This run uses the IHP SG13G2 PDK with a modified .lib file. The gates' delay, capacitance and power values were changed, so the results differ from those of the original IHP SG13G2. The other PDK files (.lef, .gds, wire RC) are unchanged.

## config.mk

```make
export PLATFORM = ihp-sg13g2
export DESIGN_NAME = mmio_input_reader
export DESIGN_NICKNAME = d
export VERILOG_FILES = /design/src/rtl/mmio_input_reader.sv
export SDC_FILE = /design/constraint.sdc
export NUM_CORES = 1
export LEC_CHECK = 0
export BUFFER_PORTS_ARGS = -buffer_cell sg13g2_buf_1
export CELL_PAD_IN_SITES_DETAIL_PLACEMENT = 2
export CELL_PAD_IN_SITES_GLOBAL_PLACEMENT = 2
export CORE_MARGIN = 25
export CORE_UTILIZATION = 46
export DETAILED_ROUTE_END_ITERATION = 16
export LIB_FILES = /design/modified/sg13g2_stdcell_typ_1p20V_25C.lib
export MAX_ROUTING_LAYER = Metal4
export PLACE_DENSITY_LB_ADDON = 0.15
export SLEW_MARGIN = 30
export SYNTH_ARGS = -nofsm -noshare
export SYNTH_HDL_FRONTEND = slang
export SYNTH_SLANG_ARGS = --single-unit
```

## constraint.sdc

```tcl
create_clock -name clk -period 5.1 [get_ports clk]
set_input_delay 0 -clock clk [delete_from_list [all_inputs] [get_ports clk]]
set_output_delay 0 -clock clk [all_outputs]
set_load 0.02 [all_outputs]
```

## src/rtl/mmio_input_reader.sv

```systemverilog
// Memory-mapped reader for board switches and buttons: 2-flop synchronisers,
// per-input debounce, W1C button-press events and a saturating press counter.
module mmio_input_reader #(
    parameter logic [31:0] BASE_ADDR       = 32'h10020000,
    parameter int          NUM_SW          = 16,
    parameter int          NUM_BTN         = 5,
    parameter int          DEBOUNCE_CYCLES = 1000000
) (
    input  logic               clk,
    input  logic               reset,
    input  logic [NUM_SW-1:0]  sw_in,
    input  logic [NUM_BTN-1:0] btn_in,
    input  logic [31:0]        addr,
    input  logic               we,
    input  logic [31:0]        wdata,
    output logic [31:0]        rdata,
    output logic               hit,
    output logic               irq
);

    localparam int NUM_IN = NUM_SW + NUM_BTN;
    localparam int CW     = $clog2(DEBOUNCE_CYCLES);
    localparam logic [CW-1:0] CNT_MAX = CW'(DEBOUNCE_CYCLES - 1);

    // Switches occupy the low bits, buttons the high bits of every per-input vector.
    logic [NUM_IN-1:0] raw;
    logic [NUM_IN-1:0] s1;
    logic [NUM_IN-1:0] s2;
    logic [NUM_IN-1:0] stable;
    logic [CW-1:0]     cnt [NUM_IN];

    logic [NUM_SW-1:0]  stable_sw;
    logic [NUM_BTN-1:0] stable_btn;
    logic [NUM_BTN-1:0] stable_btn_d;
    logic [NUM_BTN-1:0] rise;
    logic [NUM_BTN-1:0] btn_event;
    logic [NUM_BTN-1:0] btn_event_next;
    logic [15:0]        press_count;
    logic [15:0]        press_count_next;
    logic [4:0]         rise_cnt;
    logic [16:0]        count_sum;

    logic wr_hit;
    logic wr_event;
    logic wr_count;

    assign raw        = {btn_in, sw_in};
    assign stable_sw  = stable[NUM_SW-1:0];
    assign stable_btn = stable[NUM_IN-1:NUM_SW];
    assign rise       = stable_btn & ~stable_btn_d;

    assign hit      = (addr[31:4] == BASE_ADDR[31:4]);
    assign wr_hit   = we & hit;
    assign wr_event = wr_hit && (addr[3:2] == 2'd2);
    assign wr_count = wr_hit && (addr[3:2] == 2'd3);

    logic unused_ok;
    assign unused_ok = ^{addr[1:0], wdata};

    always_ff @(posedge clk) begin
        if (reset) begin
            s1     <= '0;
            s2     <= '0;
            stable <= '0;
            for (int i = 0; i < NUM_IN; i++) begin
                cnt[i] <= '0;
            end
        end else begin
            s1 <= raw;
            s2 <= s1;
            // A mismatch must persist DEBOUNCE_CYCLES cycles before it is accepted.
            for (int i = 0; i < NUM_IN; i++) begin
                if (s2[i] == stable[i]) begin
                    cnt[i] <= '0;
                end else if (cnt[i] == CNT_MAX) begin
                    stable[i] <= s2[i];
                    cnt[i]    <= '0;
                end else begin
                    cnt[i] <= cnt[i] + CW'(1);
                end
            end
        end
    end

    always_comb begin
        rise_cnt = '0;
        for (int i = 0; i < NUM_BTN; i++) begin
            rise_cnt = rise_cnt + 5'(rise[i]);
        end
    end

    assign count_sum = {1'b0, press_count} + 17'(rise_cnt);

    always_comb begin
        btn_event_next = btn_event;
        if (wr_event) begin
            btn_event_next = btn_event & ~wdata[NUM_BTN-1:0];
        end
        // A fresh rise beats a simultaneous clear.
        btn_event_next = btn_event_next | rise;

        press_count_next = count_sum[16] ? 16'hFFFF : count_sum[15:0];
        if (wr_count) begin
            press_count_next = 16'(rise_cnt);
        end
    end

    always_ff @(posedge clk) begin
        if (reset) begin
            stable_btn_d <= '0;
            btn_event    <= '0;
            press_count  <= '0;
            irq          <= 1'b0;
        end else begin
            stable_btn_d <= stable_btn;
            btn_event    <= btn_event_next;
            press_count  <= press_count_next;
            irq          <= |btn_event;
        end
    end

    always_comb begin
        rdata = '0;
        if (hit) begin
            case (addr[3:2])
                2'd0:    rdata[NUM_SW-1:0]  = stable_sw;
                2'd1:    rdata[NUM_BTN-1:0] = stable_btn;
                2'd2:    rdata[NUM_BTN-1:0] = btn_event;
                default: rdata[15:0]        = press_count;
            endcase
        end
    end

endmodule

```

## ihp-sg13g2_excerpts/config.mk

```make
# Some lines of ihp-sg13g2/config.mk
# The design's config.mk overrides what is set with ?=.
export DONT_USE_CELLS += \
sg13g2_lgcp_1 \
sg13g2_sighold \
sg13g2_slgcp_1 \
sg13g2_dfrbp_2
export IO_PLACER_V ?= Metal2
export IO_PLACER_H ?= Metal3
export CORE_MARGIN ?= 17.5
export PLACE_DENSITY ?= 0.65
export MIN_ROUTING_LAYER    ?= Metal2
export MAX_ROUTING_LAYER    ?= Metal5
```

## ihp-sg13g2_excerpts/tech.lef

```lef
# Some lines of ihp-sg13g2/lef/sg13g2_tech.lef
LAYER Metal1
  TYPE ROUTING ;
  DIRECTION HORIZONTAL ;
  PITCH 0.42 ;
  WIDTH 0.16 ;
END Metal1
LAYER Metal2
  TYPE ROUTING ;
  DIRECTION VERTICAL ;
  PITCH 0.48 ;
  WIDTH 0.20 ;
END Metal2
LAYER Metal3
  TYPE ROUTING ;
  DIRECTION HORIZONTAL ;
  PITCH 0.42 ;
  WIDTH 0.20 ;
END Metal3
LAYER Metal4
  TYPE ROUTING ;
  DIRECTION VERTICAL ;
  PITCH 0.48 ;
  WIDTH 0.20 ;
END Metal4
LAYER Metal5
  TYPE ROUTING ;
  DIRECTION HORIZONTAL ;
  PITCH 0.42 ;
  WIDTH 0.20 ;
END Metal5
# Some lines of ihp-sg13g2/lef/sg13g2_stdcell.lef
SITE CoreSite
  CLASS CORE ;
  SIZE 0.48 BY 3.78 ;
END CoreSite
```

## ihp-sg13g2_excerpts/setRC.tcl

```tcl
# Some lines of ihp-sg13g2/setRC.tcl
# Resistance in kohm and capacitance in pF, per um of wire. Final timing uses extracted values instead.
set_layer_rc -layer Metal2 -resistance 2.53519E-03 -capacitance 1.69121E-04
set_layer_rc -layer Metal3 -resistance 1.54329E-03 -capacitance 1.82832E-04
set_layer_rc -layer Metal4 -resistance 6.31424E-04 -capacitance 1.66454E-04
set_layer_rc -layer Metal5 -resistance 6.84051E-04 -capacitance 8.57431E-05
set_wire_rc -signal -resistance 2.07259E-03 -capacitance 1.73072E-04
set_wire_rc -clock -resistance 2.48603E-03 -capacitance 1.44812E-04
```

## ihp-sg13g2_excerpts/modified/cells.lib

```liberty
/* Modified .lib (not the original IHP SG13G2 values) */
/* An excerpt, not the whole library; the values are the modified ones that the flow read. Cells:
   for some kinds of gate, the type with the most instances after synthesis of run 1. Some cells of
   the worst setup path after synthesis of run 1 are included. Delay tables are given for some arcs
   of that path, cut to the rows and columns near its slews and loads. Where several tables fit an
   arc's edges, the slowest sets its delay; tables that set no delay on this path are left out.
   Further tables are examples, with their first few index points only. Other cells, attributes and
   tables are omitted. */
/* /design/modified/sg13g2_stdcell_typ_1p20V_25C.lib (modified) */
library (sg13g2_stdcell_typ_1p20V_25C) {
  delay_model : table_lookup;
  capacitive_load_unit (1,pf);
  leakage_power_unit : "1pW";
  time_unit : "1ns";
  voltage_unit : "1V";
  nom_voltage : 1.2;
  power_lut_template (POWER_7x7ds1) {
    variable_1 : input_transition_time;
    variable_2 : total_output_net_capacitance;
  }
  lu_table_template (TIMING_DELAY_7x7ds1) {
    variable_1 : input_net_transition;
    variable_2 : total_output_net_capacitance;
  }
  power_lut_template (passive_POWER_7x1ds1) {
    variable_1 : input_transition_time;
  }
  cell (sg13g2_a21oi_1) {
    area : 9.072;
    cell_leakage_power : 139.662;
    pin (Y) {
      direction : "output";
      function : "!((A1*A2)+B1)";
      max_capacitance : 0.3;
      timing () {
        related_pin : "A1";
        timing_sense : negative_unate;
        timing_type : combinational;
        cell_rise (TIMING_DELAY_7x7ds1) {
          index_1 ("0.0186, 0.0966, 0.174");
          index_2 ("0.001, 0.0234, 0.039");
          values ( \
            "0.0835002, 0.318091, 0.47835", \
            "0.129313, 0.375868, 0.536882", \
            "0.154391, 0.424445, 0.587507" \
          );
        }
      }
    }
    pin (A1) {
      direction : "input";
      capacitance : 0.00325503;
      rise_capacitance : 0.00322479;
      fall_capacitance : 0.00328527;
    }
    pin (A2) {
      direction : "input";
      capacitance : 0.00329345;
      rise_capacitance : 0.00334349;
      fall_capacitance : 0.00324341;
    }
    pin (B1) {
      direction : "input";
      capacitance : 0.00310855;
      rise_capacitance : 0.0031847;
      fall_capacitance : 0.00303241;
    }
  }
  cell (sg13g2_and2_1) {
    area : 9.072;
    cell_leakage_power : 122.473;
    pin (X) {
      direction : "output";
      function : "(A*B)";
      max_capacitance : 0.3;
      timing () {
        related_pin : "B";
        timing_sense : positive_unate;
        timing_type : combinational;
        cell_rise (TIMING_DELAY_7x7ds1) {
          index_1 ("0.0186, 0.0966");
          index_2 ("0.001, 0.0234");
          values ( \
            "0.121887, 0.240296", \
            "0.175065, 0.294832" \
          );
        }
      }
    }
    pin (A) {
      direction : "input";
      capacitance : 0.00226288;
      rise_capacitance : 0.00226449;
      fall_capacitance : 0.00226126;
    }
    pin (B) {
      direction : "input";
      capacitance : 0.00225715;
      rise_capacitance : 0.00230465;
      fall_capacitance : 0.00220964;
    }
  }
  cell (sg13g2_and3_2) {
    area : 12.7008;
    pin (X) {
      direction : "output";
      function : "(A*B*C)";
      max_capacitance : 0.6;
      timing () {
        related_pin : "C";
        timing_sense : positive_unate;
        timing_type : combinational;
        cell_rise (TIMING_DELAY_7x7ds1) {
          index_1 ("0.0186, 0.0966, 0.174");
          index_2 ("0.001, 0.0468");
          values ( \
            "0.215019, 0.367944", \
            "0.266657, 0.420058", \
            "0.306016, 0.461555" \
          );
        }
      }
    }
    pin (A) {
      direction : "input";
      capacitance : 0.00227347;
      rise_capacitance : 0.00227015;
      fall_capacitance : 0.00227679;
    }
    pin (B) {
      direction : "input";
      capacitance : 0.00224632;
      rise_capacitance : 0.00228804;
      fall_capacitance : 0.00220461;
    }
    pin (C) {
      direction : "input";
      capacitance : 0.00224978;
      rise_capacitance : 0.0023015;
      fall_capacitance : 0.00219805;
    }
  }
  cell (sg13g2_buf_1) {
    area : 7.2576;
    cell_leakage_power : 110.317;
    pin (X) {
      direction : "output";
      function : "A";
      max_capacitance : 0.3;
    }
    pin (A) {
      direction : "input";
      capacitance : 0.00219549;
      rise_capacitance : 0.00222395;
      fall_capacitance : 0.00216703;
    }
  }
  cell (sg13g2_buf_4) {
    area : 14.5152;
    pin (X) {
      direction : "output";
      function : "A";
      max_capacitance : 1.2;
      timing () {
        related_pin : "A";
        timing_sense : positive_unate;
        timing_type : combinational;
        cell_rise (TIMING_DELAY_7x7ds1) {
          index_1 ("0.0186, 0.0966, 0.174");
          index_2 ("0.001, 0.0936");
          values ( \
            "0.0857439, 0.177231", \
            "0.1362, 0.229118", \
            "0.171903, 0.267814" \
          );
        }
      }
    }
    pin (A) {
      direction : "input";
      capacitance : 0.00359109;
      rise_capacitance : 0.00374342;
      fall_capacitance : 0.00343876;
    }
  }
  cell (sg13g2_dfrbpq_1) {
    area : 48.9888;
    cell_leakage_power : 730.038;
    pin (Q) {
      direction : "output";
      function : "IQ";
      max_capacitance : 0.3;
      timing () {
        related_pin : "CLK";
        timing_sense : non_unate;
        timing_type : rising_edge;
        cell_rise (TIMING_DELAY_7x7ds1) {
          index_1 ("0.0186, 0.0966, 0.174");
          index_2 ("0.001, 0.0234");
          values ( \
            "0.209458, 0.296885", \
            "0.259803, 0.348001", \
            "0.2942, 0.382235" \
          );
        }
      }
    }
    pin (CLK) {
      direction : "input";
      capacitance : 0.00293586;
      rise_capacitance : 0.00314751;
      fall_capacitance : 0.00268893;
      internal_power () {
        rise_power (passive_POWER_7x1ds1) {
          index_1 ("0.0186, 0.0966");
          values ( \
            "0.0082851, 0.00799537" \
          );
        }
      }
    }
    pin (D) {
      direction : "input";
      capacitance : 0.0015048;
      rise_capacitance : 0.0014941;
      fall_capacitance : 0.0015155;
    }
    pin (RESET_B) {
      direction : "input";
      capacitance : 0.00539186;
      rise_capacitance : 0.00540239;
      fall_capacitance : 0.00538308;
    }
    ff (IQ,IQN) {
      clear : "RESET_B'";
      clocked_on : "CLK";
      next_state : "D";
    }
  }
  cell (sg13g2_inv_1) {
    area : 5.4432;
    cell_leakage_power : 78.124;
    pin (Y) {
      direction : "output";
      function : "!(A)";
      max_capacitance : 0.3;
      timing () {
        related_pin : "A";
        timing_sense : negative_unate;
        timing_type : combinational;
        cell_rise (TIMING_DELAY_7x7ds1) {
          index_1 ("0.0186, 0.0966");
          index_2 ("0.001, 0.0234");
          values ( \
            "0.0361939, 0.149419", \
            "0.0701068, 0.224187" \
          );
        }
      }
    }
    pin (A) {
      direction : "input";
      capacitance : 0.00235131;
      rise_capacitance : 0.00239374;
      fall_capacitance : 0.00230888;
    }
  }
  cell (sg13g2_mux4_1) {
    area : 38.1024;
    cell_leakage_power : 423.127;
    pin (X) {
      direction : "output";
      function : "(A0*(!S0*!S1))+(A1*(S0*!S1))+(A2*(!S0*S1))+(A3*(S0*S1))";
      max_capacitance : 0.3;
      timing () {
        related_pin : "A0";
        timing_sense : positive_unate;
        timing_type : combinational;
        cell_rise (TIMING_DELAY_7x7ds1) {
          index_1 ("0.0186, 0.0966");
          index_2 ("0.001, 0.0234");
          values ( \
            "0.160867, 0.254095", \
            "0.199422, 0.292808" \
          );
        }
      }
    }
    pin (A0) {
      direction : "input";
      capacitance : 0.00214245;
      rise_capacitance : 0.00217593;
      fall_capacitance : 0.00210897;
    }
    pin (A1) {
      direction : "input";
      capacitance : 0.002125;
      rise_capacitance : 0.00215642;
      fall_capacitance : 0.00209358;
    }
    pin (A2) {
      direction : "input";
      capacitance : 0.00214141;
      rise_capacitance : 0.00217356;
      fall_capacitance : 0.00210926;
    }
    pin (A3) {
      direction : "input";
      capacitance : 0.00218896;
      rise_capacitance : 0.00222021;
      fall_capacitance : 0.00215771;
    }
    pin (S0) {
      direction : "input";
      capacitance : 0.00635156;
      rise_capacitance : 0.00756961;
      fall_capacitance : 0.00513351;
    }
    pin (S1) {
      direction : "input";
      capacitance : 0.0038639;
      rise_capacitance : 0.00390644;
      fall_capacitance : 0.00382136;
    }
  }
  cell (sg13g2_nand2_1) {
    area : 7.2576;
    cell_leakage_power : 72.3086;
    pin (Y) {
      direction : "output";
      function : "!(A*B)";
      max_capacitance : 0.3;
      timing () {
        related_pin : "A";
        timing_sense : negative_unate;
        timing_type : combinational;
        cell_rise (TIMING_DELAY_7x7ds1) {
          index_1 ("0.0186, 0.0966, 0.174");
          index_2 ("0.001, 0.0234, 0.039");
          values ( \
            "0.0215821, 0.0825173, 0.123591", \
            "0.0415203, 0.123037, 0.165576", \
            "0.0514703, 0.155143, 0.202762" \
          );
        }
      }
    }
    pin (A) {
      direction : "input";
      capacitance : 0.00222217;
      rise_capacitance : 0.00225428;
      fall_capacitance : 0.00219005;
    }
    pin (B) {
      direction : "input";
      capacitance : 0.00229315;
      rise_capacitance : 0.00238394;
      fall_capacitance : 0.00220235;
    }
  }
  cell (sg13g2_nor2_1) {
    area : 7.2576;
    cell_leakage_power : 119.41;
    pin (Y) {
      direction : "output";
      function : "!(A+B)";
      max_capacitance : 0.3;
      timing () {
        related_pin : "B";
        timing_sense : negative_unate;
        timing_type : combinational;
        cell_fall (TIMING_DELAY_7x7ds1) {
          index_1 ("0.0186, 0.0966, 0.174");
          index_2 ("0.001, 0.0234");
          values ( \
            "0.0269846, 0.0907009", \
            "0.0531317, 0.147331", \
            "0.0670886, 0.189613" \
          );
        }
      }
      internal_power () {
        related_pin : "B";
        rise_power (POWER_7x7ds1) {
          index_1 ("0.0186, 0.0966");
          index_2 ("0.001, 0.0234");
          values ( \
            "0.0015888, 0.00188597", \
            "0.00152947, 0.00170581" \
          );
        }
      }
    }
    pin (A) {
      direction : "input";
      capacitance : 0.003588;
      rise_capacitance : 0.00355437;
      fall_capacitance : 0.00362163;
    }
    pin (B) {
      direction : "input";
      capacitance : 0.00344449;
      rise_capacitance : 0.00353147;
      fall_capacitance : 0.0033575;
    }
  }
  cell (sg13g2_o21ai_1) {
    area : 9.072;
    cell_leakage_power : 135.505;
    pin (Y) {
      direction : "output";
      function : "!((A1+A2)*B1)";
      max_capacitance : 0.3;
      timing () {
        related_pin : "A1";
        timing_sense : negative_unate;
        timing_type : combinational;
        cell_rise (TIMING_DELAY_7x7ds1) {
          index_1 ("0.0186, 0.0966, 0.174");
          index_2 ("0.001, 0.0234, 0.039");
          values ( \
            "0.113631, 0.380166, 0.562673", \
            "0.162092, 0.435254, 0.618242", \
            "0.193603, 0.4824, 0.666058" \
          );
        }
      }
    }
    pin (A1) {
      direction : "input";
      capacitance : 0.00337155;
      rise_capacitance : 0.00346418;
      fall_capacitance : 0.00327892;
    }
    pin (A2) {
      direction : "input";
      capacitance : 0.0033406;
      rise_capacitance : 0.00352754;
      fall_capacitance : 0.00315366;
    }
    pin (B1) {
      direction : "input";
      capacitance : 0.00320963;
      rise_capacitance : 0.00329962;
      fall_capacitance : 0.00311964;
    }
  }
  cell (sg13g2_or3_1) {
    area : 12.7008;
    cell_leakage_power : 115.827;
    pin (X) {
      direction : "output";
      function : "(A+B+C)";
      max_capacitance : 0.3;
      timing () {
        related_pin : "A";
        timing_sense : positive_unate;
        timing_type : combinational;
        cell_rise (TIMING_DELAY_7x7ds1) {
          index_1 ("0.0186, 0.0966");
          index_2 ("0.001, 0.0234, 0.039");
          values ( \
            "0.0613286, 0.125587, 0.167112", \
            "0.10017, 0.164803, 0.20629" \
          );
        }
      }
    }
    pin (A) {
      direction : "input";
      capacitance : 0.00207538;
      rise_capacitance : 0.00208385;
      fall_capacitance : 0.00206693;
    }
    pin (B) {
      direction : "input";
      capacitance : 0.0020221;
      rise_capacitance : 0.0020515;
      fall_capacitance : 0.0019927;
    }
    pin (C) {
      direction : "input";
      capacitance : 0.00192246;
      rise_capacitance : 0.00199951;
      fall_capacitance : 0.00184542;
    }
  }
  cell (sg13g2_tiehi) {
    area : 7.2576;
    cell_leakage_power : 56.9048;
    pin (L_HI) {
      direction : "output";
      function : "1";
    }
  }
  cell (sg13g2_xnor2_1) {
    area : 14.5152;
    cell_leakage_power : 142.18;
    pin (Y) {
      direction : "output";
      function : "!(A^B)";
      max_capacitance : 0.3;
      timing () {
        related_pin : "B";
        timing_sense : positive_unate;
        timing_type : combinational;
        when : "A";
        cell_rise (TIMING_DELAY_7x7ds1) {
          index_1 ("0.0186, 0.0966");
          index_2 ("0.001, 0.0234");
          values ( \
            "0.0701141, 0.138943", \
            "0.103341, 0.173722" \
          );
        }
      }
      internal_power () {
        related_pin : "B";
        rise_power (POWER_7x7ds1) {
          index_1 ("0.0186, 0.0966");
          index_2 ("0.001, 0.0234");
          values ( \
            "0.00644327, 0.0064165", \
            "0.00617015, 0.00629785" \
          );
        }
      }
    }
    pin (A) {
      direction : "input";
      capacitance : 0.00573423;
      rise_capacitance : 0.00576808;
      fall_capacitance : 0.00570037;
    }
    pin (B) {
      direction : "input";
      capacitance : 0.00519008;
      rise_capacitance : 0.0052118;
      fall_capacitance : 0.00516835;
    }
  }
}
```

(results with the modified .lib)
======== The excerpt's cells in the synthesized netlist of run 1 ========
cells by type
  cell                           count  total area (sq um)
  dfrbpq_1                       510    24984.3
  nor2_1                         464    3367.5
  xnor2_1                        304    4412.6
  buf_1                          269    1952.3
  nand2_1                        155    1124.9
  inv_1                          152    827.4
  and2_1                         63     571.5
  a21oi_1                        43     390.1
  buf_4                          11     159.7
  o21ai_1                        10     90.7
  mux4_1                         5      190.5
  and3_2                         4      50.8
  or3_1                          3      38.1
  tiehi                          1      7.3
  types not in the excerpt (24)  722    8616.1
  total                          2716   46783.8

======== Slew, load and delay along the worst setup path after synthesis of run 1 ========
Ideal clock, no wire load.
start of the path
  path type ............................... reg-to-reg
  launch clock arrival .................... 0.0000 ns
arc by arc
  cell      arc       edge in and out  slew at the input (ns)  load (pF)  cell delay (ns)
  dfrbpq_1  CLK to Q  rise to rise     0.0000                  0.0084     0.2265
  buf_8     A to X    rise to rise     0.0613                  0.0159     0.0998
  and4_1    A to X    rise to rise     0.0285                  0.0026     0.2124
  buf_2     A to X    rise to rise     0.0650                  0.0100     0.1116
  and3_2    C to X    rise to rise     0.0415                  0.0084     0.2550
  buf_8     A to X    rise to rise     0.0773                  0.0143     0.1084
  and4_2    D to X    rise to rise     0.0285                  0.0075     0.3194
  and3_1    C to X    rise to rise     0.0875                  0.0026     0.2304
  buf_2     A to X    rise to rise     0.0540                  0.0099     0.1049
  and4_2    C to X    rise to rise     0.0406                  0.0075     0.3205
  and2_1    B to X    rise to rise     0.0874                  0.0037     0.1834
  buf_4     A to X    rise to rise     0.0536                  0.0132     0.1205
  nor2b_2   B_N to Y  rise to rise     0.0389                  0.0052     0.1241
  xnor2_1   B to Y    rise to rise     0.0682                  0.0035     0.0991
  nor2_1    B to Y    rise to fall     0.0692                  0.0015     0.0459
at the end point
  arrival ................................. 2.5618 ns
  required time ........................... 4.9237 ns
  slack ................................... 2.3618 ns

(results with the modified .lib)
==> flow_summary.ini, run 1 <==
[timing]
fin_crit_sh = 0.733
worst_pin_slew_ns = 0.826
slew_viol_final = 0
fin_worst_skew_ns = 0.00771
drv_fanout = 1
fin_hold_ws_ns = 0.235
hold_viol = 0
setup_violations = 0
grt_setup_unrepaired = false
maxSlewHeadroom = 0.670
finalSetupTns_ns = 0
min_period_ns = 3.74
clock.fmax_mhz = 268

[cts]
clock_latency_ns = 0.41
path_clk_slew_ns = 0.03
cts_tree = built
clock-root-buffer = buf_16
cts_sinks = 510
clockBufferDepth = 3
h-tree-depth = 4
cts_made_buffers = 81
cts.repair.resized = 0

[power_and_ir_drop]
comb_power_share = 0.017
leakage_nw = 3190
pwr-share-seq = 0.515
intPower_mw = 6.62
power_density_nw_per_um2 = 150
pwr-share-clk = 0.468
swShare = 0.164
p_sw_mw = 1.30
vdd_drop_max_uv = 9310

[detailed_routing]
metal3WireLength_mm = 29.2
drt-total-wl_mm = 74.0
final_antenna_net_count = 0
wl_metal4_microns = 247
dr.pass1.iters = 5
drcViolationCount = 0
avgRoutedWirePerCell_microns = 23.6
initialDrtViolationCount = 675
vias_per_cell = 5.31
vias = 16673
metal2Wirelength_mm = 44.6
routed.top_layer = Metal4

[logic_synthesis]
synth-seq-cells = 510
synth_top_area_share = 0.534
synth_cell_types = 38
synthFlopType = dfrbpq_1
synth_top_cells_by_area = dfrbpq_1, xnor2_1, nor2_1
seq_area_frac_synth = 0.534
synth.cells.most_frequent = dfrbpq_1, nor2_1, xnor2_1
synth_top_cell_by_area = dfrbpq_1
synth_area_sq_um = 46800
synthCells = 2716
yosysMostFrequentCell = dfrbpq_1
ys_warn_count = 2
syn_area_per_cell_sq_um = 17.2

[min_path]
hold_depth = 3
hold_path_end = s1[4]
hp-start = sw_in[4]
hold_path_class = primary input to flop

[worst_setup_path]
cp-end-kind = flop
crit_fanout = 8
criticalPathCategory = flop to flop
crit_arrival_ns = 3.95
r2r_start = stable[18]
start_kind = flop
cp_data_required_time_ns = 5.31
timing.rr.end = press_count[11]
r2r_setup_slack_ns = 1.36
r2r_cells = 12

[floorplanning]
rows = 83
die_h_microns = 369
core_sq_um = 99800
pin_count = 122
start_util = 0.469
die_w_microns = 369
die-area_sq_um = 136000
n_tap_cell = 0

[finish]
diodes = 0
regArea_sq_um = 25000
layout-drive-gt1-share = 0.0430
finalNetCount = 3229
multi_input_area_sq_um = 17900
fill_cells = 5975
syn_to_final_growth_pct = 12.7

[outcome]
violations = max-fanout violations
outcome = finished with violations

[global_routing]
grt_pass1_vias = 18999
grt_pass1_wl_mm = 122
grt_max_degree = 17
antenna_found_initial = 0
overflow = 0
grt.total_usage = 0.0996

[placed_design]
gp_congestion = 0.679
hpwl_mm = 55.8
portBuffers = 76

[job]
max_cap_viol_count = 0
==> per-layer routing <==
metal | track usage | up-vias
Metal1 | - | 9254
Metal5 | - | -
Metal2 | 0.193 | 7361
Metal4 | 0.000154 | 0
Metal3 | 0.104 | 58
==> state kept, by name, summed over array words and instances (netlist names) <==
signal and cells:
btn_event 5, cnt 420, irq 1, press_count 16, s1 21, s2 21
stable 21, stable_btn_d 5
==> area by class of cell <==
class,instances,share of cell area
Sequential cell,510,0.474
Tie cell,526,0.0724
Clock buffer,81,0.0697
Clock inverter,1,0.000138
Timing Repair Buffer,172,0.0283
Multi-Input combinational cell,1697,0.340
Inverter,153,0.0158
==> cells by family after synthesis <==
logic type / Yosys count / share of synthesized area
XOR/XNOR: 427 / 0.132
AND/OR/NAND/NOR: 1186 / 0.229
AO/OA/AOI/OAI: 79 / 0.0171
buffers and inverters: 507 / 0.0826
multiplexers: 5 / 0.00407
flip-flops: 510 / 0.534
other: 2 / 0.000310
==> metrics by stage <==
stage	instance area [sq um]	total power, mW	cells	worst slack, ns	util
3_3_place_gp	48600	4.23	3031	1.56	0.487
3_5_place_dp	48600	4.23	3031	1.43	0.487
5_1_grt	52700	8.15	3140	1.05	0.528
6_report	52700	7.92	3140	1.36	0.528
2_1_floorplan	50600	4.21	3240	2.36	-
4_1_cts	52700	7.99	3140	1.43	0.528
==> placed cells by master, fill, tap and decap left out, drive strengths merged <==
cell type,count
and3,53
tielo,16
nand2,156
a22oi,14
tiehi,510
a21o,5
xor2,123
dfrbpq,510
nand3,89
o21ai,10
nand4,41
nor4,89
nor2,469
nor3,29
nand2b,58
a221oi,7
nand3b,1
xnor2,304
mux4,5
inv,154
a21oi,43
or3,3
and2,63
buf,226
or2,1
dlygate4sd3,27
and4,63
nor2b,71
==> worst max-delay path by stage <==
stage / endpoint / cells past startpoint / start
after floorplan: cnt[2][99] / 14 / cnt[2][80]
after CTS: press_count[13] / 12 / stable[18]
final: press_count[11] / 12 / stable[18]
after global placement: press_count[12] / 12 / stable[18]
after detailed placement: press_count[13] / 12 / stable[18]
after global routing: press_count[14] / 12 / stable[17]
==> power by group through the flow <==
stage / sequential, mW / combinational [mW] / clock (mW)
after global routing: 4.08 / 0.156 / 3.92
after global placement: 4.12 / 0.110 / 0
after floorplan: 4.12 / 0.0928 / 0
after CTS: 4.08 / 0.127 / 3.78
after detailed placement: 4.12 / 0.113 / 0
final: 4.08 / 0.136 / 3.71
==> critical path: stages, from the launching register on <==
cell      delay (ns)
dfrbpq_1        0.31
nor2b_2         0.19
buf_1           0.22
nor2_2          0.14
a21oi_1         0.13
a221oi_1        0.77
nor2b_1         0.15
a221oi_1        0.58
nor2_2          0.30
buf_1           0.21
buf_1           0.20
and3_1          0.22
nor3_1          0.13
==> timing repair <==
item,4_1_cts,5_1_grt
endpoints found under the hold margin,28,0
endpoints found under the setup margin,0,0
hold buffers,27,0
setup buffers,0,0
No activity file was read; power rests on OpenSTA's default activity.
==> run 2, diff against run 1 <==
--- a/config.mk
+++ b/config.mk
@@ -5,11 +5,12 @@
 export SDC_FILE = /design/constraint.sdc
 export NUM_CORES = 1
 export LEC_CHECK = 0
+export ABC_AREA = 1
 export BUFFER_PORTS_ARGS = -buffer_cell sg13g2_buf_1
 export CELL_PAD_IN_SITES_DETAIL_PLACEMENT = 2
 export CELL_PAD_IN_SITES_GLOBAL_PLACEMENT = 2
 export CORE_MARGIN = 25
-export CORE_UTILIZATION = 46
+export CORE_UTILIZATION = 41
 export DETAILED_ROUTE_END_ITERATION = 16
 export LIB_FILES = /design/modified/sg13g2_stdcell_typ_1p20V_25C.lib
 export MAX_ROUTING_LAYER = Metal4
==> constraint.sdc (replaced) <==
create_clock -name clk -period 3.6 [get_ports clk]
set_input_delay 0 -clock clk [delete_from_list [all_inputs] [get_ports clk]]
set_output_delay 0 -clock clk [all_outputs]
set_load 0.02 [all_outputs]
(results with the modified .lib)
==> run 2 against run 1 <==
Synthesized cell count rose by 8.0%. Highest routed layer unchanged. Clock power rose by 42%. Fmax rose by 34%. Clock-buffer cell count did not move. Setup slack got worse by 0.56 ns. Critical endpoint is now press_count[7]. The flow still finishes with violations (max-fanout violations). Worst hold slack got worse by 0.16 ns. Final area rose by 1.5%.
==> flow_summary.ini, run 2 <==
[outcome]
outcome = finished with violations
violations = max-fanout violations

[timing]
min_period_ns = 2.80
fin_worst_skew_ns = 0.00764
drv_fanout = 1
slew_viol_final = 0
finalSetupTns_ns = 0
grt_setup_unrepaired = false
fin_hold_ws_ns = 0.0752
fin_crit_sh = 0.777
worst_pin_slew_ns = 0.610
maxSlewHeadroom = 0.757
clock.fmax_mhz = 358
setup_violations = 0
hold_viol = 0

[floorplanning]
die-area_sq_um = 146000
core_sq_um = 109000
die_w_microns = 383
pin_count = 122
die_h_microns = 383
n_tap_cell = 0
rows = 87
start_util = 0.416

[global_routing]
antenna_found_initial = 0
grt_pass1_vias = 20810
overflow = 0
grt_pass1_wl_mm = 129
grt_max_degree = 17
grt.total_usage = 0.0963

[placed_design]
gp_congestion = 0.671
portBuffers = 76
hpwl_mm = 59.7

[cts]
cts_sinks = 510
clock_latency_ns = 0.41
clockBufferDepth = 3
cts_made_buffers = 81
h-tree-depth = 4
path_clk_slew_ns = 0.03
cts.repair.resized = 0
clock-root-buffer = buf_16
cts_tree = built

[power_and_ir_drop]
comb_power_share = 0.018
p_sw_mw = 1.85
pwr-share-clk = 0.468
power_mw = 11.2
power_density_nw_per_um2 = 210
leakage_nw = 3700
pwr-share-seq = 0.514
vdd_drop_max_uv = 9020
swShare = 0.165
intPower_mw = 9.38

[worst_setup_path]
cp-end-kind = flop
crit_fanout = 7
cp_data_required_time_ns = 3.85
criticalPathCategory = flop to flop
crit_arrival_ns = 3.04
start_kind = flop

[finish]
fill_cells = 6998
final_common_cell = inv_1
largest_reg_flops = 420
syn_to_final_growth_pct = 17.9
regArea_sq_um = 25000
final_cell_mix = inv_1, dfrbpq_1, tiehi
multi_input_area_sq_um = 16000
diodes = 0
layout-drive-gt1-share = 0.147
finalNetCount = 3709
regMostFlops = cnt

[logic_synthesis]
synthMuxAreaShare = 0.000400
ys_warn_count = 2
synth-seq-cells = 510
synth_cell_types = 36
synthSimpleGateAreaFrac = 0.284
synthFlopType = dfrbpq_1
seq_area_frac_synth = 0.550
synthCells = 2934
synth-compound-area-share = 0.0577
yosysMostFrequentCell = inv_1
synth_top_cells_by_area = dfrbpq_1, inv_1, nand2_1
synth_xor_xnor_area_share = 0.00927
synth_area_sq_um = 45400
synth_top_cell_by_area = dfrbpq_1
synth_top_area_share = 0.550
synth_comb_area_leader = simple AND/OR/NAND/NOR gates
syn_area_per_cell_sq_um = 15.5
synth.cells.most_frequent = inv_1, dfrbpq_1, nand2_1

[min_path]
hold_path_class = primary input to flop

[detailed_routing]
drt-total-wl_mm = 77.6
vias_per_cell = 4.96
final_antenna_net_count = 0
dr.pass1.iters = 4
avgRoutedWirePerCell_microns = 21.4
vias = 17957
initialDrtViolationCount = 570
drcViolationCount = 0

[job]
max_cap_viol_count = 0
-- run 2: changes by cell type after synthesis, sizes merged, moves of 63 or more --
cell / before / now
inv: 153 / 632
nand2: 156 / 504
xnor2: 304 / 23
buf: 354 / 84
nor2: 469 / 266
a21oi: 43 / 166
xor2: 123 / 6
o21ai: 10 / 110
nand2b: 58 / 157
and4: 63 / 0
-- run 2: kinds of logic after synthesis --
| kind of cell | Yosys count |
|---|---|
| flops | 510 |
| xor+xnor | 29 |
| other cells | 2 |
| simple gates | 1391 |
| buf+inv | 716 |
| compound gates | 285 |
| mux | 1 |
-- run 2: metrics by stage --
step,worst slack [ns],area (sq um),instances,utilization
floorplan,1.22,49200,3458,-
global placement,0.974,49500,3516,0.453
detailed placement,0.861,49500,3516,0.453
CTS,0.839,53500,3620,0.490
global route,0.487,53500,3620,0.490
finish,0.804,53500,3620,0.490
-- run 2: critical path, cell delays in order (launching register included) --
cell	delay, ns
dfrbpq_1	0.33
inv_8	0.08
nor2_2	0.12
inv_2	0.09
nand3_1	0.07
nand2_2	0.05
nand2b_2	0.04
nand3_1	0.11
nand3_1	0.08
nand2_2	0.07
nand2_2	0.05
nand3_1	0.11
nand2_2	0.05
nand2_2	0.04
nand2_2	0.04
nand4_1	0.17
nor2b_2	0.15
nand4_1	0.25
nor2b_2	0.18
nand3_1	0.25
nand2b_2	0.24
nand2_2	0.05
-- run 2: worst paths after layout --
path	start	end	slack, ns	cells after the start
setup / recovery	stable[19]	press_count[7]	0.80	21
hold / removal	reset	stable[13]	0.08	3
setup reg to reg	stable[19]	press_count[7]	0.80	21
hold reg to reg	s1[18]	s2[18]	0.35	1
-- run 2: power groups by stage --
stage / clock network, mW / registers, mW / logic [mW]
CTS: 5.37 / 5.78 / 0.188
detailed placement: 0 / 5.84 / 0.170
global placement: 0 / 5.83 / 0.165
finish: 5.26 / 5.78 / 0.198
global route: 5.58 / 5.78 / 0.233
floorplan: 0 / 5.83 / 0.125
-- run 2: timing repair --
item                      4_1_cts  5_1_grt
hold endpoints to repair       22        0
setup buffers                   0        0
hold buffers                   22        0
-- run 2: final cells by class --
class / instances / area share
flip-flops and latches: 510 / 0.467
multi-input cells: 1706 / 0.298
tie cells: 526 / 0.0713
inverters: 632 / 0.0691
clock buffers: 81 / 0.0686
repair buffers: 164 / 0.0261
clock inverters: 1 / 0.000136
-- run 2: routing by layer --
layer,global-route usage,share of wire,wire [microns]
Metal2,0.185,0.61,47000
Metal3,0.102,0.39,30400
Metal4,0,0.0031,240
Metal5,-,0,0
==> run 3, diff against run 2 <==
==> constraint.sdc (replaced) <==
create_clock -name clk -period 2.6 [get_ports clk]
set_input_delay 0 -clock clk [delete_from_list [all_inputs] [get_ports clk]]
set_output_delay 0 -clock clk [all_outputs]
set_load 0.02 [all_outputs]
(results with the modified .lib)
==> run 3 against run 2 <==
The run ends with max-fanout violations, negative setup slack unresolved. Non-clock buffer count is 485 higher. Worst hold slack better by 0.095 ns. Sequential share of layout area fell by 3.0 points. Wire length up 22%.
==> flow_summary.ini, run 3 (synthesized netlist as in run 2, its figures left out) <==
[outcome]
outcome = finished with violations
violations = max-fanout violations, negative setup slack

[cts]
clock_latency_ns = 0.42
h-tree-depth = 4
clockBufferDepth = 3
cts_tree = built
cts_made_buffers = 81
cts_sinks = 510
clock-root-buffer = buf_16
path_clk_slew_ns = 0.03

[timing]
setup_slack_ns = -0.372
finalSetupTns_ns = -0.988
drv_fanout = 1
min_period_ns = 2.97
fin_worst_skew_ns = 0.0128
maxSlewHeadroom = 0.810
setup_violations = 9
fin_hold_ws_ns = 0.171
slew_viol_final = 0
fin_crit_sh = 1.14
hold_viol = 0
grt_setup_unrepaired = true
worst_pin_slew_ns = 0.475
clock.fmax_mhz = 336

[min_path]
hold_path_end = press_count[1]
hp-start = addr[7]
hold_depth = 8
hold_path_class = primary input to flop

[detailed_routing]
avgRoutedWirePerCell_microns = 23.1
initialDrtViolationCount = 728
drt-total-wl_mm = 94.7
drcViolationCount = 0
final_antenna_net_count = 0
dr.pass1.iters = 5
vias = 20462
vias_per_cell = 4.98

[power_and_ir_drop]
pwr-share-clk = 0.471
vdd_drop_max_uv = 6250
leakage_nw = 3510
power_density_nw_per_um2 = 273
comb_power_share = 0.018
power_mw = 15.7
intPower_mw = 13.0
p_sw_mw = 2.66
pwr-share-seq = 0.511
swShare = 0.170

[placed_design]
portBuffers = 76
gp_congestion = 0.676
hpwl_mm = 60.4

[worst_setup_path]
timing.critical_path.mode_cell = buf_1
crit_family = buffers and inverters
crit_fanout = 3
cp-end-kind = flop
timing.rr.end = cnt[2][4]
cpPeakStageDelay_ns = 0.25
r2r_start = cnt[2][0]
critPathSlowestCell = dfrbpq_2
criticalPathCategory = flop to flop
start_kind = flop
cp_data_required_time_ns = 2.85
r2r_setup_slack_ns = -0.37
path_depth = 26
path_buf_inv = 22
r2r_cells = 26
crit_arrival_ns = 3.22

[finish]
layout-drive-gt1-share = 0.144
regMostFlops = cnt
largest_reg_flops = 420
finalNetCount = 4194
syn_to_final_growth_pct = 26.1
final_cell_mix = buf_1, inv_1, tiehi
diodes = 0
fill_cells = 6958
final_core_util = 0.524
final_common_cell = buf_1

[floorplanning]
core_sq_um = 109000
start_util = 0.416
pin_count = 122
die-area_sq_um = 146000
n_tap_cell = 0
rows = 87
die_h_microns = 383
die_w_microns = 383

[global_routing]
grt_pass1_vias = 20777
grt_pass1_wl_mm = 130
antenna_found_initial = 0
grt_max_degree = 17
grt.total_usage = 0.0969
overflow = 0

[job]
max_cap_viol_count = 0
[run 3: metrics by stage]
stage	std cells	cell area, sq um	worst slack (ns)
6_report	4105	57300	-0.372
5_1_grt	4105	57300	-0.654
4_1_cts	3627	53600	0.00321
3_5_place_dp	3520	49500	-0.0311
3_3_place_gp	3520	49500	0.0587
2_1_floorplan	3458	49200	0.224
[run 3: what timing repair did]
| action | CTS | global route |
|---|---|---|
| setup endpoints to repair | 12 | 64 |
| resized for setup | 2 | 65 |
| hold endpoints to repair | 22 | 0 |
| hold buffers | 22 | 0 |
| setup buffers | 3 | 478 |
| pin swaps | 1 | 195 |
[run 3: power by group through the flow]
stage          registers [mW]  logic, mW  clock network, mW
4_1_cts                  8.00      0.260               7.45
6_report                 8.00      0.286               7.37
3_5_place_dp             8.08      0.236                  0
5_1_grt                  8.00      0.331               7.76
2_1_floorplan            8.08      0.172                  0
3_3_place_gp             8.08      0.228                  0
[run 3: per-layer routing]
layer   vias up  wire (microns)  track usage
Metal5        -               0            -
Metal4        0             832     0.000340
Metal3      107           34300        0.101
Metal2     9110           59600        0.189
Metal1    11245               -            -
[run 3: layout make-up]
class	instances	area, sq um	area share
clock buffer	81	3670	0.0642
sequential	510	25000	0.437
multi-input combinational	1706	16100	0.281
clock inverter	1	7.26	0.000127
tie	526	3820	0.0667
timing repair buffer	649	4920	0.0860
inverter	632	3750	0.0655
[run 3: worst min-delay path, cell delays in order]
cell,delay (ns)
buf_1,0.06
nor4_1,0.04
nand4_1,0.04
nor2_1,0.10
nand3_1,0.10
nand3_1,0.10
nand2_2,0.04
inv_2,0.04
[run 3: worst max path at each step]
stage / start / endpoint / slack (ns)
floorplan: stable[19] / press_count[5] / 0.22
global placement: stable[19] / press_count[8] / 0.06
detailed placement: stable[19] / press_count[10] / -0.03
CTS: cnt[0][61] / cnt[0][79] / 0.003
global route: cnt[2][0] / cnt[2][4] / -0.65
finish: cnt[2][0] / cnt[2][4] / -0.37
